### src/rtl/led_sweep_gen.sv
// LED pattern sweeper: prescaled step tick drives rotate-left/right, bounce or
// hold of a WIDTH-bit pattern, with pause, pattern load and a delayed step pulse.
module led_sweep_gen #(
  parameter int unsigned       WIDTH        = 8,
  parameter int unsigned       TICK_DIV     = 8388608,
  parameter logic [WIDTH-1:0]  INIT_PATTERN = WIDTH'(8'hfc)
) (
  input  logic             clk,
  input  logic             rst,
  input  logic             enable,
  input  logic [1:0]       mode,
  input  logic             load,
  input  logic [WIDTH-1:0] load_data,
  output logic [WIDTH-1:0] led,
  output logic             step,
  output logic             dir
);

  localparam int unsigned PW = $clog2(TICK_DIV);

  localparam logic [1:0] MODE_ROL    = 2'd0;
  localparam logic [1:0] MODE_ROR    = 2'd1;
  localparam logic [1:0] MODE_BOUNCE = 2'd2;
  localparam logic [1:0] MODE_HOLD   = 2'd3;

  logic [PW-1:0]    presc_q, presc_d;
  logic [WIDTH-1:0] led_q, led_d;
  logic             dir_q, dir_d;
  logic             pulse_q, pulse_d;
  logic             step_q, step_d;
  logic             tick;
  logic [WIDTH-1:0] rol, ror;

  assign tick = enable && (presc_q == PW'(TICK_DIV - 1));
  assign rol  = {led_q[WIDTH-2:0], led_q[WIDTH-1]};
  assign ror  = {led_q[0], led_q[WIDTH-1:1]};

  always_comb begin
    presc_d = presc_q;
    led_d   = led_q;
    dir_d   = dir_q;
    pulse_d = 1'b0;
    step_d  = pulse_q;
    if (enable) begin
      presc_d = tick ? '0 : presc_q + PW'(1);
    end
    if (load) begin
      led_d   = load_data;
      presc_d = '0;
      dir_d   = (mode == MODE_ROR);
      step_d  = 1'b0;
    end else if (tick) begin
      pulse_d = (mode != MODE_HOLD);
      case (mode)
        MODE_ROL: led_d = rol;
        MODE_ROR: led_d = ror;
        MODE_BOUNCE: begin
          // End checks happen before the rotate, so a bit never wraps around.
          if ((led_q == '0) || (led_q[WIDTH-1] && led_q[0])) begin
            led_d = led_q;
          end else if (!dir_q && led_q[WIDTH-1]) begin
            dir_d = 1'b1;
            led_d = ror;
          end else if (dir_q && led_q[0]) begin
            dir_d = 1'b0;
            led_d = rol;
          end else begin
            led_d = dir_q ? ror : rol;
          end
        end
        default: led_d = led_q;
      endcase
    end
  end

  // step is delayed one edge past the led update via pulse_q.
  always_ff @(posedge clk) begin
    if (rst) begin
      presc_q <= '0;
      led_q   <= INIT_PATTERN;
      dir_q   <= 1'b0;
      pulse_q <= 1'b0;
      step_q  <= 1'b0;
    end else begin
      presc_q <= presc_d;
      led_q   <= led_d;
      dir_q   <= dir_d;
      pulse_q <= pulse_d;
      step_q  <= step_d;
    end
  end

  assign led  = led_q;
  assign step = step_q;
  assign dir  = dir_q;

endmodule
### config.mk
export PLATFORM = ihp-sg13g2
export DESIGN_NAME = led_sweep_gen
export DESIGN_NICKNAME = d
export VERILOG_FILES = /design/src/rtl/led_sweep_gen.sv
export SDC_FILE = /design/constraint.sdc
export NUM_CORES = 1
export LEC_CHECK = 0
export BUFFER_PORTS_ARGS = -buffer_cell sg13g2_buf_2
export CORE_MARGIN = 17
export CORE_UTILIZATION = 53
export CTS_BUF_LIST = sg13g2_buf_16
export DETAILED_ROUTE_END_ITERATION = 16
export GPL_TIMING_DRIVEN = 0
export PLACE_DENSITY = 0.79
export SLEW_MARGIN = 20
export SYNTH_ARGS = -nofsm -noshare
export SYNTH_HDL_FRONTEND = slang
export SYNTH_SLANG_ARGS = --single-unit
### constraint.sdc
create_clock -name clk -period 1.6 [get_ports clk]
set_input_delay 0.32 -clock clk [delete_from_list [all_inputs] [get_ports clk]]
set_output_delay 0.32 -clock clk [all_outputs]
set_load 0.005 [all_outputs]
* Word-level counts from Yosys, hierarchy flattened *
Cells that the tools add are included.

operators by class
  equality and inequality tests = 6
  bitwise logic cells = 1
  reductions and logical operators = 16
  $add $sub $neg = 1
  multiplexer cells = 14

operators with widths
  kind                     number
  $mux W8                  6
  $pmux W8 S3              1
  $add A23 B1 Y23 const B  1
  $eq A23 B23 Y1 const B   1
  $mux W23                 1
  $logic_not A8 Y1         1
  $mux W1                  6
  $logic_and A1 B1 Y1      4
  $ne A2 B2 Y1 const B     2
  $reduce_and A4 Y1        1
  $reduce_bool A2 Y1       2
  $reduce_bool A4 Y1       1
  $ne A3 B3 Y1 const B     1
  $reduce_and A3 Y1        1
  $reduce_bool A3 Y1       1
  $reduce_or A3 Y1         1
  $eq A2 B1 Y1 const B     1
  $eq A2 B2 Y1 const B     1
  $logic_not A2 Y1         1
  $reduce_or A2 Y1         1
  $logic_not A1 Y1         1
  $logic_or A1 B1 Y1       1
  $not A1 Y1               1

word-level totals
  register bits = 34
  output and inout bits = 10

* Depth between registers and ports, before layout *
Gate-level depths: netlist of the first run.

  depth after elaboration = 7
  mapped depth = 8
  mapped depth without buffers = 6

* Worst setup path before layout of the first run *
No wires, ideal clock.

  kind = input-to-reg
  start = input port enable
  end = register led_q[5] (netlist: led[5])
  arrival = 1.376 ns
  setup slack = 0.100 ns
  buffers on the path = 2
  data required time = 1.476 ns
  stages on the path = 8
  setup time = 0.124 ns
  cell sequence = nand4_1 nor4_2 and2_1 buf_8 nand4_1 buf_4 a221oi_1 o21ai_1

on the way
  cells in the longest elaborated chain, start to end = 3

RTL lines
  element                              line  source
  start: declaration                   10    input logic enable,
  $logic_and A1 B1 Y1                  34    assign tick = enable && (presc_q == PW'(TICK_DIV - 1));
  $reduce_bool A2 Y1 (no source line)  --
  $reduce_and A3 Y1 (no source line)   --
  end signal: assignment               86    led_q <= led_d;
  end: declaration                     27    logic [WIDTH-1:0] led_q, led_d;

Every way passes these cells.
A chain may end at the register's enable or synchronous reset.

* Worst setup path in the final report of the first run *
  start = input port enable
  end = register led_q[3] (netlist: led[3])

The elaborated chain is that of the path after synthesis.

==> impl_table.tex, run 1 <==
\begin{tabular}{lr}
\hline
Metric & Value \\
\hline
\multicolumn{2}{l}{\textbf{Run status}} \\
Outcome & completed \\
\multicolumn{2}{l}{\textbf{Timing}} \\
Crit share post-route & 0.9109 \\
Worst Skew & 3.028 ps \\
Hold WS & 254.1 ps \\
Transition time at the pin with the least slew margin & 296.1 ps \\
Count of endpoints failing hold in the final timing report & 0 \\
Final period demand of the worst path & 1457 ps \\
Max-fanout violation count & 0 \\
Relative slew slack & 0.8819 \\
Number of pins with negative max-slew slack in the final report & 0 \\
RSZ-0062 raised after global routing & false \\
Top achievable clock speed & 686.1 MHz \\
Final setup violation count & 0 \\
\multicolumn{2}{l}{\textbf{Global route}} \\
Tot GR Track Use & 0.06581 \\
Antenna violations before repair & 0 \\
Pin count of the biggest net entering global routing & 9 \\
Vias in the first global route & 1,731 \\
First-pass GRT wire length & 9957 um \\
Total congestion overflow & 0 \\
\multicolumn{2}{l}{\textbf{CTS}} \\
Number of H-tree levels & 3 \\
Maximum buffer depth of the clock tree & 2 \\
TritonCTS Sinks & 34 \\
Clock transition at path regs & 20 ps \\
Cell chosen for the clock root & sg13g2\_buf\_16 \\
TritonCTS buffer count & 9 \\
Hold Buf Count CTS & 0 \\
TritonCTS clock tree & built \\
Skew-Pair Late Insertion Delay & 160 ps \\
\multicolumn{2}{l}{\textbf{Critical path}} \\
Setup slack on the worst flop-to-flop path & 170 ps \\
Setup Crit Path Kind & in2reg \\
Required arrival time at the worst endpoint & about 1600 ps \\
Worst path arrival time & 1490 ps \\
Crit start category & input port \\
Largest fanout of any net on the critical path & 8 \\
Critical path capture point type & register \\
\multicolumn{2}{l}{\textbf{Cells and area}} \\
\# nets final & 318 \\
Count of fill cells added during filler insertion & roughly 320 \\
Synth-to-Final Area Change & 29.14\% \\
Fraction of final layout cells with drive strength greater than 1 & 0.1429 \\
Final cell area excluding filler cells & 4583 um2 \\
Final antenna diode count & 0 \\
\multicolumn{2}{l}{\textbf{Logic synthesis}} \\
Number of standard cells after synthesis & $\sim$220 \\
Count leader, synth & sg13g2\_nor2\_1 \\
Number of synthesized register bits & 34 \\
Avg Synthesized Cell Area & 16.21 um2 \\
Largest cells by area after synthesis & sg13g2\_dfrbpq\_1, sg13g2\_nor2\_1, sg13g2\_xor2\_1 \\
Most common library cells after synthesis & sg13g2\_nor2\_1, sg13g2\_dfrbpq\_1, sg13g2\_nand2\_1 \\
Most common flop cell mapped by yosys & sg13g2\_dfrbpq\_1 \\
Library cells used by synthesis & 28 \\
Cell area after synthesis & between 3000 and 4000 um2 \\
Proportion of netlist area held by the largest area contributor & 0.4693 \\
Yosys warnings & 1 \\
Cell type contributing the most total cell area after synthesis & sg13g2\_dfrbpq\_1 \\
Sequential cell area fraction in the yosys report & 0.4693 \\
\multicolumn{2}{l}{\textbf{Pwr}} \\
Worst VDD drop & 6.098 mV \\
Leakage power summed over all cells & 141.5 nW \\
Power per unit of standard cell area & 528.7 nW/um2 \\
\multicolumn{2}{l}{\textbf{Worst hold path}} \\
Hold/Removal Path Class & reg2reg \\
\multicolumn{2}{l}{\textbf{Placement}} \\
Final estimated routing congestion in global placement & 0.4775 \\
Port Buffer Count & 22 \\
HPWL reported at the end of detailed placement & roughly 4600 um \\
Standard cell area after detailed placement & between 4000 and 5000 um2 \\
\multicolumn{2}{l}{\textbf{Floorplanning}} \\
Core outline area & 6439 um2 \\
Total die area & roughly 13,000 um2 \\
Width of the chip & between 100 and 150 um \\
Row Count & 21 \\
Inserted tap cell count & 0 \\
Initial standard-cell utilization of the core & 0.5511 \\
Die height & 115.8 um \\
Boundary Pins & 24 \\
\multicolumn{2}{l}{\textbf{Run}} \\
Max Cap Violations & 0 \\
\multicolumn{2}{l}{\textbf{Drt}} \\
Drc violations & 0 \\
Metal2 layer wirelength in the final routing & 3516 um \\
Final Routed Wirelength & 6140 um \\
Number of violations reported at the end of detailed-routing iteration 0 & 90 \\
Routed wire length on Metal4 & 150 um \\
Pre-Repair DR Iteration Count & 4 \\
Vias after detailed routing & roughly 1,700 \\
ANT nets after route & 0 \\
Mean routed wirelength per cell & $\sim$20 um \\
Wire length on Metal3 & 2473 um \\
Vias per cell & 5.552 \\
\hline
\end{tabular}
[power breakdown]
group          internal, mW  switching (mW)
Clock                 0.826           0.301
Combinational        0.0561          0.0677
Sequential             1.16          0.0134
[through the flow]
step,TNS (ps),utilization,setup slack (ps),power [mW],instances
CTS,0,0.7056,0.7152,2.436,304
detailed placement,-5245,0.6329,-560.6,1.298,286
global route,0,0.7118,8.418,2.491,308
global placement,-1436,0.6193,-177.8,1.291,274
finish,0,0.7118,142.5,2.423,308
floorplan,0,-,99.66,1.251,252
[layer usage]
metal,up-vias,global-route usage,part of all wire
Metal1,926,-,-
Metal3,41,0.09295,0.40
Metal2,743,0.1816,0.57
Metal4,0,0.0007025,0.024
Metal5,-,0,0
[timing repair]
action / CTS / global route
gates resized for setup: 2 / 7
setup buffers: 3 / 5
pin swaps: 3 / 5
endpoints found under the setup margin: 12 / 8
[sequential cells by signal, indices dropped and copies added (netlist names)]
| name | count |
|---|---|
| presc_q | 23 |
| step | 1 |
| led | 8 |
| pulse_q | 1 |
| dir | 1 |
[layout make-up]
cell class                      instances  area (um2)  share of cell area
Clock buffer                            9       408.2             0.08907
Tie cell                               34       246.8             0.05384
Inverter                                6       32.66            0.007126
Buffer                                 10       101.6             0.02217
Sequential cell                        34        1671              0.3646
Clock inverter                          6       32.66            0.007126
Timing Repair Buffer                   42       370.1             0.08076
Multi-Input combinational cell        167        1720              0.3753
[path summary, 6_finish.rpt]
check / startpoint / end / cells past startpoint
setup / recovery: enable / led[3]$_SDFFE_PP1P_ / 11
hold / removal: pulse_q$_SDFF_PP0_ / step$_SDFF_PP0_ / 1
setup reg to reg: presc_q[0]$_SDFFE_PP0P_ / led[3]$_SDFFE_PP1P_ / 10
hold reg to reg: pulse_q$_SDFF_PP0_ / step$_SDFF_PP0_ / 1
[worst max-delay path, stage by stage]
cell	delay (ps)
sg13g2_buf_2	70
sg13g2_nand4_1	80
sg13g2_buf_2	110
sg13g2_nor4_2	140
sg13g2_and2_2	160
sg13g2_buf_8	90
sg13g2_nand4_1	100
sg13g2_buf_4	110
sg13g2_buf_4	90
sg13g2_a221oi_1	140
sg13g2_o21ai_1	80
[kinds of logic (layout without fill, tap and decap cells)]
kind of cell              after synthesis  in the layout  synth area share
and+or+nand+nor                       112            112            0.2791
DFF                                    34             34            0.4693
AOI/OAI and AO/OA                      27             27           0.08536
xor gates and xnor gates               23             23           0.09407
buffers and inverters                  17             73           0.04448
muxes                                   5              5           0.02556
other                                   1             34          0.002045
[placed cells by master (no fill, tap or decap)]
cell type and n:
sg13g2_and4_2 1, sg13g2_a22oi_1 2, sg13g2_dfrbpq_2 3, sg13g2_nor4_2 1, sg13g2_nor3_1 10, sg13g2_a221oi_1 8
sg13g2_nor2_1 36, sg13g2_nand2_1 14, sg13g2_buf_2 23, sg13g2_and2_2 1, sg13g2_and2_1 6, sg13g2_nor4_1 5
sg13g2_dfrbpq_1 31, sg13g2_nor2b_1 6, sg13g2_xnor2_1 10, sg13g2_inv_1 12, sg13g2_nand4_1 7, sg13g2_nand2b_1 9
sg13g2_mux2_1 5, sg13g2_or2_1 1, sg13g2_nand3_1 10, sg13g2_buf_4 5, sg13g2_buf_8 1, sg13g2_nand3b_1 2
sg13g2_buf_1 23, sg13g2_buf_16 9, sg13g2_tiehi 34, sg13g2_xor2_1 13, sg13g2_a21o_1 3, sg13g2_o21ai_1 12
sg13g2_and4_1 3, sg13g2_a21oi_1 2
Note: power is estimated with default switching activity, not from simulation.
==> run 2: changes to the inputs <==
--- a/config.mk
+++ b/config.mk
@@ -5,7 +5,7 @@
 export SDC_FILE = /design/constraint.sdc
 export NUM_CORES = 1
 export LEC_CHECK = 0
-export BUFFER_PORTS_ARGS = -buffer_cell sg13g2_buf_2
+export BUFFER_PORTS_ARGS = -buffer_cell sg13g2_buf_4
 export CORE_MARGIN = 17
 export CORE_UTILIZATION = 53
 export CTS_BUF_LIST = sg13g2_buf_16
==> impl_table.tex, run 2 (same netlist as run 1, synthesis figures left out) <==
\begin{tabular}{lr}
\hline
Metric & Value \\
\hline
\multicolumn{2}{l}{\textbf{CTS}} \\
TritonCTS buffer count & 9 (unchanged) \\
Hold Buf Count CTS & 0 (unchanged) \\
Number of H-tree levels & 3 (unchanged) \\
Skew-Pair Late Insertion Delay & 160 ps (about the same) \\
Clock transition at path regs & 20 ps (about the same) \\
Maximum buffer depth of the clock tree & 2 (unchanged) \\
Cell chosen for the clock root & sg13g2\_buf\_16 \\
TritonCTS clock tree & built \\
TritonCTS Sinks & 34 (unchanged) \\
\multicolumn{2}{l}{\textbf{Global route}} \\
First-pass GRT wire length & 10,480 um (+5.2\%) \\
Total congestion overflow & 0 (unchanged) \\
Pin count of the biggest net entering global routing & 9 (unchanged) \\
Antenna violations before repair & 0 (unchanged) \\
Vias in the first global route & 1,724 (-0.40\%) \\
Tot GR Track Use & 0.06814 (+0.002332) \\
\multicolumn{2}{l}{\textbf{Timing}} \\
Hold WS & 257.6 ps (+3.546 ps) \\
Max-fanout violation count & 0 (unchanged) \\
Relative slew slack & 0.8894 (+0.007469) \\
Crit share post-route & 0.9502 (+0.03934) \\
Final setup violation count & 0 (unchanged) \\
Top achievable clock speed & 657.7 MHz (-4.1\%) \\
Number of pins with negative max-slew slack in the final report & 0 (unchanged) \\
Transition time at the pin with the least slew margin & 277.3 ps (-18.73 ps) \\
Final period demand of the worst path & 1520 ps (+62.94 ps) \\
Fin worst setup slack & 79.61 ps (-62.94 ps) \\
Worst Skew & 2.795 ps (-0.2337 ps) \\
Count of endpoints failing hold in the final timing report & 0 (unchanged) \\
\multicolumn{2}{l}{\textbf{Floorplanning}} \\
Die height & 115.8 um (unchanged) \\
Initial standard-cell utilization of the core & 0.5511 (unchanged) \\
Total die area & 13,420 um2 (unchanged) \\
Boundary Pins & 24 (unchanged) \\
Core outline area & 6439 um2 (unchanged) \\
Row Count & 21 (unchanged) \\
Width of the chip & 115.8 um (unchanged) \\
Inserted tap cell count & 0 (unchanged) \\
\multicolumn{2}{l}{\textbf{Pwr}} \\
Power per unit of standard cell area & 509.1 nW/um2 (-3.7\%) \\
Design Power & 2.438 mW (+0.61\%) \\
Leakage power summed over all cells & 135.1 nW (-4.5\%) \\
Worst VDD drop & 4.041 mV (-34\%) \\
\multicolumn{2}{l}{\textbf{Cells and area}} \\
Most common cell after layout, fill and taps aside & sg13g2\_nor2\_1 \\
Final antenna diode count & 0 (unchanged) \\
Commonest cells after routing, fill and taps aside & sg13g2\_nor2\_1, sg13g2\_tiehi, sg13g2\_buf\_1, sg13g2\_dfrbpq\_1, sg13g2\_buf\_4 \\
Fraction of final layout cells with drive strength greater than 1 & 0.1388 (-0.004056) \\
Top register by number of flip-flops & presc\_q \\
Max reg flops & 23 (unchanged) \\
Utilization of the core after routing & 0.7436 (+0.03184) \\
Synth-to-Final Area Change & 34.92\% \\
Final non-filler cell total & 317 (+2.9\%) \\
\# nets final & 327 (+2.8\%) \\
Count of fill cells added during filler insertion & 296 (-6.0\%) \\
\multicolumn{2}{l}{\textbf{Drt}} \\
Mean routed wirelength per cell & 21.40 um (+7.3\%) \\
Vias after detailed routing & 1,758 (+2.8\%) \\
Pre-Repair DR Iteration Count & 4 (unchanged) \\
Routed wire length on Metal4 & 264 um (+76\%) \\
Metal2 layer wirelength in the final routing & 3879 um (+10\%) \\
ANT nets after route & 0 (unchanged) \\
Drc violations & 0 (unchanged) \\
Wire length on Metal3 & 2638 um (+6.7\%) \\
Highest layer used for signal routing & Metal4 \\
Final Routed Wirelength & 6783 um (+10\%) \\
Number of violations reported at the end of detailed-routing iteration 0 & 106 (+18\%) \\
Vias per cell & 5.546 (-0.11\%) \\
\multicolumn{2}{l}{\textbf{Critical path}} \\
Crit start category & input port \\
Buf/Inv on CP & 8 (+3) \\
Critical path capture point type & register \\
Max stage delay on crit path & 160 ps (about the same) \\
Largest fanout of any net on the critical path & 4 (-4) \\
Worst reg2reg startpoint & presc\_q[1]\$\_SDFFE\_PP0P\_ \\
Top cell family by delay on the critical path & buffers and inverters \\
Setup Crit Path Kind & in2reg \\
Cell with the largest stage delay on the worst path & sg13g2\_nand4\_1 \\
Critical path cell sequence & buf\_8 > nand4\_1 > buf\_1 > buf\_1 > buf\_1 > buf\_1 > buf\_1 > buf\_1 > nor2\_2 > nand4\_1 > buf\_1 > nor2\_1 > xnor2\_1 > nor2\_1 \\
Worst Setup SP & enable \\
Required arrival time at the worst endpoint & 1630 ps (about the same) \\
Most frequent cell on the critical path & sg13g2\_buf\_1 \\
Worst path arrival time & 1560 ps (+70 ps) \\
\multicolumn{2}{l}{\textbf{Run status}} \\
Outcome & completed \\
\multicolumn{2}{l}{\textbf{Worst hold path}} \\
Hold/Removal Path Class & reg2reg \\
Startpoint of the worst hold path & pulse\_q\$\_SDFF\_PP0\_ \\
\multicolumn{2}{l}{\textbf{Run}} \\
Max Cap Violations & 0 (unchanged) \\
\multicolumn{2}{l}{\textbf{Placement}} \\
Final estimated routing congestion in global placement & 0.4906 (+2.7\%) \\
HPWL reported at the end of detailed placement & 4741 um (+3.6\%) \\
Worst Setup Slack post-DPL & -529.8 ps (+30.81 ps) \\
Number of cells in the design after placement & 286 (unchanged) \\
Port Buffer Count & 22 (unchanged) \\
\hline
\end{tabular}
## run 2: changes by cell type in the layout (fill, tap and decap cells not counted), sizes merged
cell	previous run	this run
buf	61	70
## run 2: final timing paths
kind / end / slack, ps / cells after the start
worst max register to register: presc_q[9]$_SDFFE_PP0P_ / 90 / 13
worst min register to register: step$_SDFF_PP0_ / 260 / 1
worst max-delay path: presc_q[9]$_SDFFE_PP0P_ / 80 / 14
worst min-delay path: step$_SDFF_PP0_ / 260 / 1
## run 2: layout make-up
cell class	count	area, um2	share of cell area
Clock inverter	6	32.66	0.006821
Tie cell	34	246.8	0.05153
Multi-Input combinational cell	167	1724	0.3600
Inverter	6	32.66	0.006821
Clock buffer	9	408.2	0.08526
Buffer	10	101.6	0.02122
Timing Repair Buffer	51	573.4	0.1197
Sequential cell	34	1669	0.3486
## run 2: layer usage
layer   up-vias  GRT usage
Metal4        0          0
Metal2      750     0.1848
Metal1      943          -
Metal3       65    0.09922
Metal5        -          0
## run 2: where the power goes
part / internal [mW] / switching (mW)
clock: 0.826 / 0.301
combinational: 0.0689 / 0.0686
sequential: 1.16 / 0.0145
## run 2: worst reg2reg max path, stage by stage (launching register included)
cell and delay (ps):
sg13g2_dfrbpq_1 210, sg13g2_nand4_1 130, sg13g2_buf_1 100, sg13g2_buf_1 60, sg13g2_buf_1 60, sg13g2_buf_1 60
sg13g2_buf_1 60, sg13g2_buf_1 100, sg13g2_nor2_2 110, sg13g2_nand4_1 160, sg13g2_buf_1 120, sg13g2_nor2_1 70
sg13g2_xnor2_1 100, sg13g2_nor2_1 40
## run 2: what timing repair did
action,in CTS,in global routing
gates resized for setup,5,7
cloned,0,0
endpoints found under the hold margin,0,0
pin swaps,3,6
setup buffers,5,12
setup endpoints to repair,13,8
## run 2: metrics by stage
step | setup TNS [ps] | cell area [um2]
final | 0 | 4788
after global placement | -1348 | 4108
after global routing | -30.10 | 4788
after detailed placement | -4926 | 4195
after floorplan | 0 | 3788
after CTS | 0 | 4690
==> run 3: changes to the inputs <==
==> config.mk (replaced) <==
export PLATFORM = ihp-sg13g2
export DESIGN_NAME = led_sweep_gen
export DESIGN_NICKNAME = d
export VERILOG_FILES = /design/src/rtl/led_sweep_gen.sv
export SDC_FILE = /design/constraint.sdc
export NUM_CORES = 1
export LEC_CHECK = 0
export CORE_MARGIN = 20
export CORE_UTILIZATION = 56
export CTS_BUF_LIST = sg13g2_buf_16
export DETAILED_ROUTE_END_ITERATION = 16
export DONT_BUFFER_PORTS = 1
export GPL_TIMING_DRIVEN = 0
export PLACE_DENSITY = 0.78
export SLEW_MARGIN = 20
export SYNTH_ARGS = -nofsm -noshare
export SYNTH_HDL_FRONTEND = slang
export SYNTH_SLANG_ARGS = --single-unit
==> impl_table.tex, run 3 (same netlist as run 1, synthesis figures left out) <==
\begin{tabular}{lr}
\hline
Metric & Value \\
\hline
\multicolumn{2}{l}{\textbf{Run status}} \\
Outcome & completed \\
\multicolumn{2}{l}{\textbf{Timing}} \\
Worst Skew & 1.763 ps (-1.032 ps) \\
Fin worst setup slack & 118.4 ps (+38.75 ps) \\
Final setup violation count & 0 (unchanged) \\
Crit share post-route & 0.9260 (-0.02422) \\
Top achievable clock speed & 674.9 MHz (+2.6\%) \\
Hold WS & 222.6 ps (-35.07 ps) \\
Transition time at the pin with the least slew margin & 270.9 ps (-6.484 ps) \\
Count of endpoints failing hold in the final timing report & 0 (unchanged) \\
Relative slew slack & 0.8920 (+0.002586) \\
Number of pins with negative max-slew slack in the final report & 0 (unchanged) \\
Max-fanout violation count & 0 (unchanged) \\
Final period demand of the worst path & 1482 ps (-38.75 ps) \\
Setup TNS & 0 ps (unchanged) \\
\multicolumn{2}{l}{\textbf{Cells and area}} \\
Most common cell after layout, fill and taps aside & sg13g2\_nor2\_1 \\
Final non-filler cell total & 281 (-11\%) \\
Commonest cells after routing, fill and taps aside & sg13g2\_nor2\_1, sg13g2\_tiehi, sg13g2\_dfrbpq\_1, sg13g2\_buf\_1, sg13g2\_nand2\_1 \\
Fraction of final layout cells with drive strength greater than 1 & 0.06762 (-0.07119) \\
Top register by number of flip-flops & presc\_q \\
\# nets final & 291 (-11\%) \\
Max reg flops & 23 (unchanged) \\
Synth-to-Final Area Change & 22.60\% \\
Final antenna diode count & 0 (unchanged) \\
Final cell area excluding filler cells & 4351 um2 (-9.1\%) \\
\multicolumn{2}{l}{\textbf{Drt}} \\
Final Routed Wirelength & 6125 um (-9.7\%) \\
Vias after detailed routing & 1,637 (-6.9\%) \\
Drc violations & 0 (unchanged) \\
Mean routed wirelength per cell & 21.80 um (+1.9\%) \\
Number of violations reported at the end of detailed-routing iteration 0 & 58 (-45\%) \\
ANT nets after route & 0 (unchanged) \\
Pre-Repair DR Iteration Count & 4 (unchanged) \\
Vias per cell & 5.826 (+5.0\%) \\
Metal2 layer wirelength in the final routing & 3284 um (-15\%) \\
Wire length on Metal3 & 2631 um (-0.27\%) \\
Routed wire length on Metal4 & 189 um (-28\%) \\
\multicolumn{2}{l}{\textbf{Global route}} \\
Pin count of the biggest net entering global routing & 10 (+1) \\
Vias in the first global route & 1,657 (-3.9\%) \\
Tot GR Track Use & 0.06292 (-0.005218) \\
First-pass GRT wire length & 9914 um (-5.4\%) \\
Antenna violations before repair & 0 (unchanged) \\
Total congestion overflow & 0 (unchanged) \\
\multicolumn{2}{l}{\textbf{Floorplanning}} \\
Inserted tap cell count & 0 (unchanged) \\
Width of the chip & 119.6 um (+3.3\%) \\
Boundary Pins & 24 (unchanged) \\
Row Count & 20 (-4.8\%) \\
Total die area & 14,310 um2 (+6.6\%) \\
Die height & 119.6 um (+3.3\%) \\
Initial standard-cell utilization of the core & 0.5927 (+0.04159) \\
Core outline area & 5988 um2 (-7.0\%) \\
\multicolumn{2}{l}{\textbf{Critical path}} \\
Worst path arrival time & 1520 ps (-40 ps) \\
Worst reg2reg startpoint & presc\_q[0]\$\_SDFFE\_PP0P\_ \\
Crit start category & register \\
Capturing point of the worst reg2reg path & led[2]\$\_SDFFE\_PP1P\_ \\
Buf/Inv on CP & 3 (-5) \\
Critical path capture point type & register \\
Cell with the largest stage delay on the worst path & sg13g2\_dfrbpq\_2 \\
Critical path cell sequence & nand4\_1 > nor4\_2 > and2\_1 > buf\_8 > nand4\_1 > buf\_4 > buf\_8 > a221oi\_1 > o21ai\_1 \\
Setup slack on the worst flop-to-flop path & 120 ps (+30 ps) \\
Setup Crit Path Kind & reg2reg \\
Required arrival time at the worst endpoint & 1630 ps (about the same) \\
Top cell family by delay on the critical path & simple AND/OR/NAND/NOR gates \\
Path depth of the worst reg2reg path & 9 (-4) \\
Max stage delay on crit path & 190 ps (+30 ps) \\
Largest fanout of any net on the critical path & 8 (+4) \\
\multicolumn{2}{l}{\textbf{Placement}} \\
Worst Setup Slack post-DPL & -398.2 ps (+131.6 ps) \\
HPWL reported at the end of detailed placement & 4453 um (-6.1\%) \\
Number of cells in the design after placement & 262 (-8.4\%) \\
Final estimated routing congestion in global placement & 0.4531 (-7.6\%) \\
Standard cell area after detailed placement & 3861 um2 (-8.0\%) \\
Port Buffer Count & 0 (-100\%) \\
\multicolumn{2}{l}{\textbf{CTS}} \\
TritonCTS buffer count & 9 (unchanged) \\
Maximum buffer depth of the clock tree & 2 (unchanged) \\
Number of H-tree levels & 3 (unchanged) \\
TritonCTS clock tree & built \\
Cell chosen for the clock root & sg13g2\_buf\_16 \\
Clock transition at path regs & 20 ps (about the same) \\
Skew-Pair Late Insertion Delay & 160 ps (about the same) \\
TritonCTS Sinks & 34 (unchanged) \\
\multicolumn{2}{l}{\textbf{Pwr}} \\
Worst VDD drop & 5.514 mV (+36\%) \\
Power per unit of standard cell area & 553.5 nW/um2 (+8.7\%) \\
Leakage power summed over all cells & 128.8 nW (-4.7\%) \\
\multicolumn{2}{l}{\textbf{Worst hold path}} \\
Hold/Removal Path Class & in2reg \\
Startpoint of the worst hold path & rst \\
Worst hold path endpoint & led[1]\$\_SDFFE\_PP0P\_ \\
Worst hold stages & 1 (unchanged) \\
\multicolumn{2}{l}{\textbf{Run}} \\
Max Cap Violations & 0 (unchanged) \\
\hline
\end{tabular}
[run 3: cell types whose count changed in the layout (fill, tap and decap cells not counted), sizes merged]
cell	change
buf	-36
[run 3: worst max-delay path by stage]
stage	from	end	slack [ps]	depth (start not counted)
after global routing	presc_q[0]$_SDFFE_PP0P_	led[2]$_SDFFE_PP1P_	-40	9
final	presc_q[0]$_SDFFE_PP0P_	led[2]$_SDFFE_PP1P_	120	9
after CTS	presc_q[0]$_SDFFE_PP0P_	led[4]$_SDFFE_PP1P_	6	10
after detailed placement	enable	led[4]$_SDFFE_PP1P_	-400	10
after global placement	enable	led[4]$_SDFFE_PP1P_	-40	8
after floorplan	enable	led[5]$_SDFFE_PP1P_	100	8
[run 3: power by group]
| part | internal, mW | switching [mW] |
|---|---|---|
| Clock | 0.827 | 0.309 |
| Combinational | 0.0425 | 0.0553 |
| Sequential | 1.16 | 0.0168 |
[run 3: worst reg2reg max path, stage by stage (launching register included)]
cell and delay, ps:
sg13g2_dfrbpq_2 190, sg13g2_nand4_1 190, sg13g2_nor4_2 180, sg13g2_and2_1 180
sg13g2_buf_8 110, sg13g2_nand4_1 110, sg13g2_buf_4 110, sg13g2_buf_8 80
sg13g2_a221oi_1 140, sg13g2_o21ai_1 70
[run 3: layout make-up]
class / count / area, um2
timing repair buffer: 15 / 141.5
fill: 271 / 1637
clock inverter: 6 / 32.66
clock buffer: 9 / 408.2
multi-input combinational: 167 / 1718
sequential: 34 / 1669
tie: 34 / 246.8
inverter: 6 / 32.66
buffer: 10 / 101.6
[run 3: metal layers]
| layer | vias up | global-route usage | share of wire |
|---|---|---|---|
| Metal5 | - | 0.001026 | 0.0031 |
| Metal2 | 718 | 0.1679 | 0.54 |
| Metal3 | 42 | 0.09236 | 0.43 |
| Metal1 | 875 | - | - |
| Metal4 | 2 | 0.0003391 | 0.031 |
[run 3: per-stage QoR]
| step | total power, mW | util |
|---|---|---|
| floorplan | 1.251 | - |
| global placement | 1.270 | 0.6327 |
| detailed placement | 1.276 | 0.6448 |
| CTS | 2.418 | 0.7215 |
| global route | 2.465 | 0.7267 |
| finish | 2.408 | 0.7267 |
[run 3: timing repair]
item	CTS	global route
setup buffers	2	3
resized for setup	2	6
setup endpoints to repair	8	7
hold buffers	0	0
pin swaps	2	5
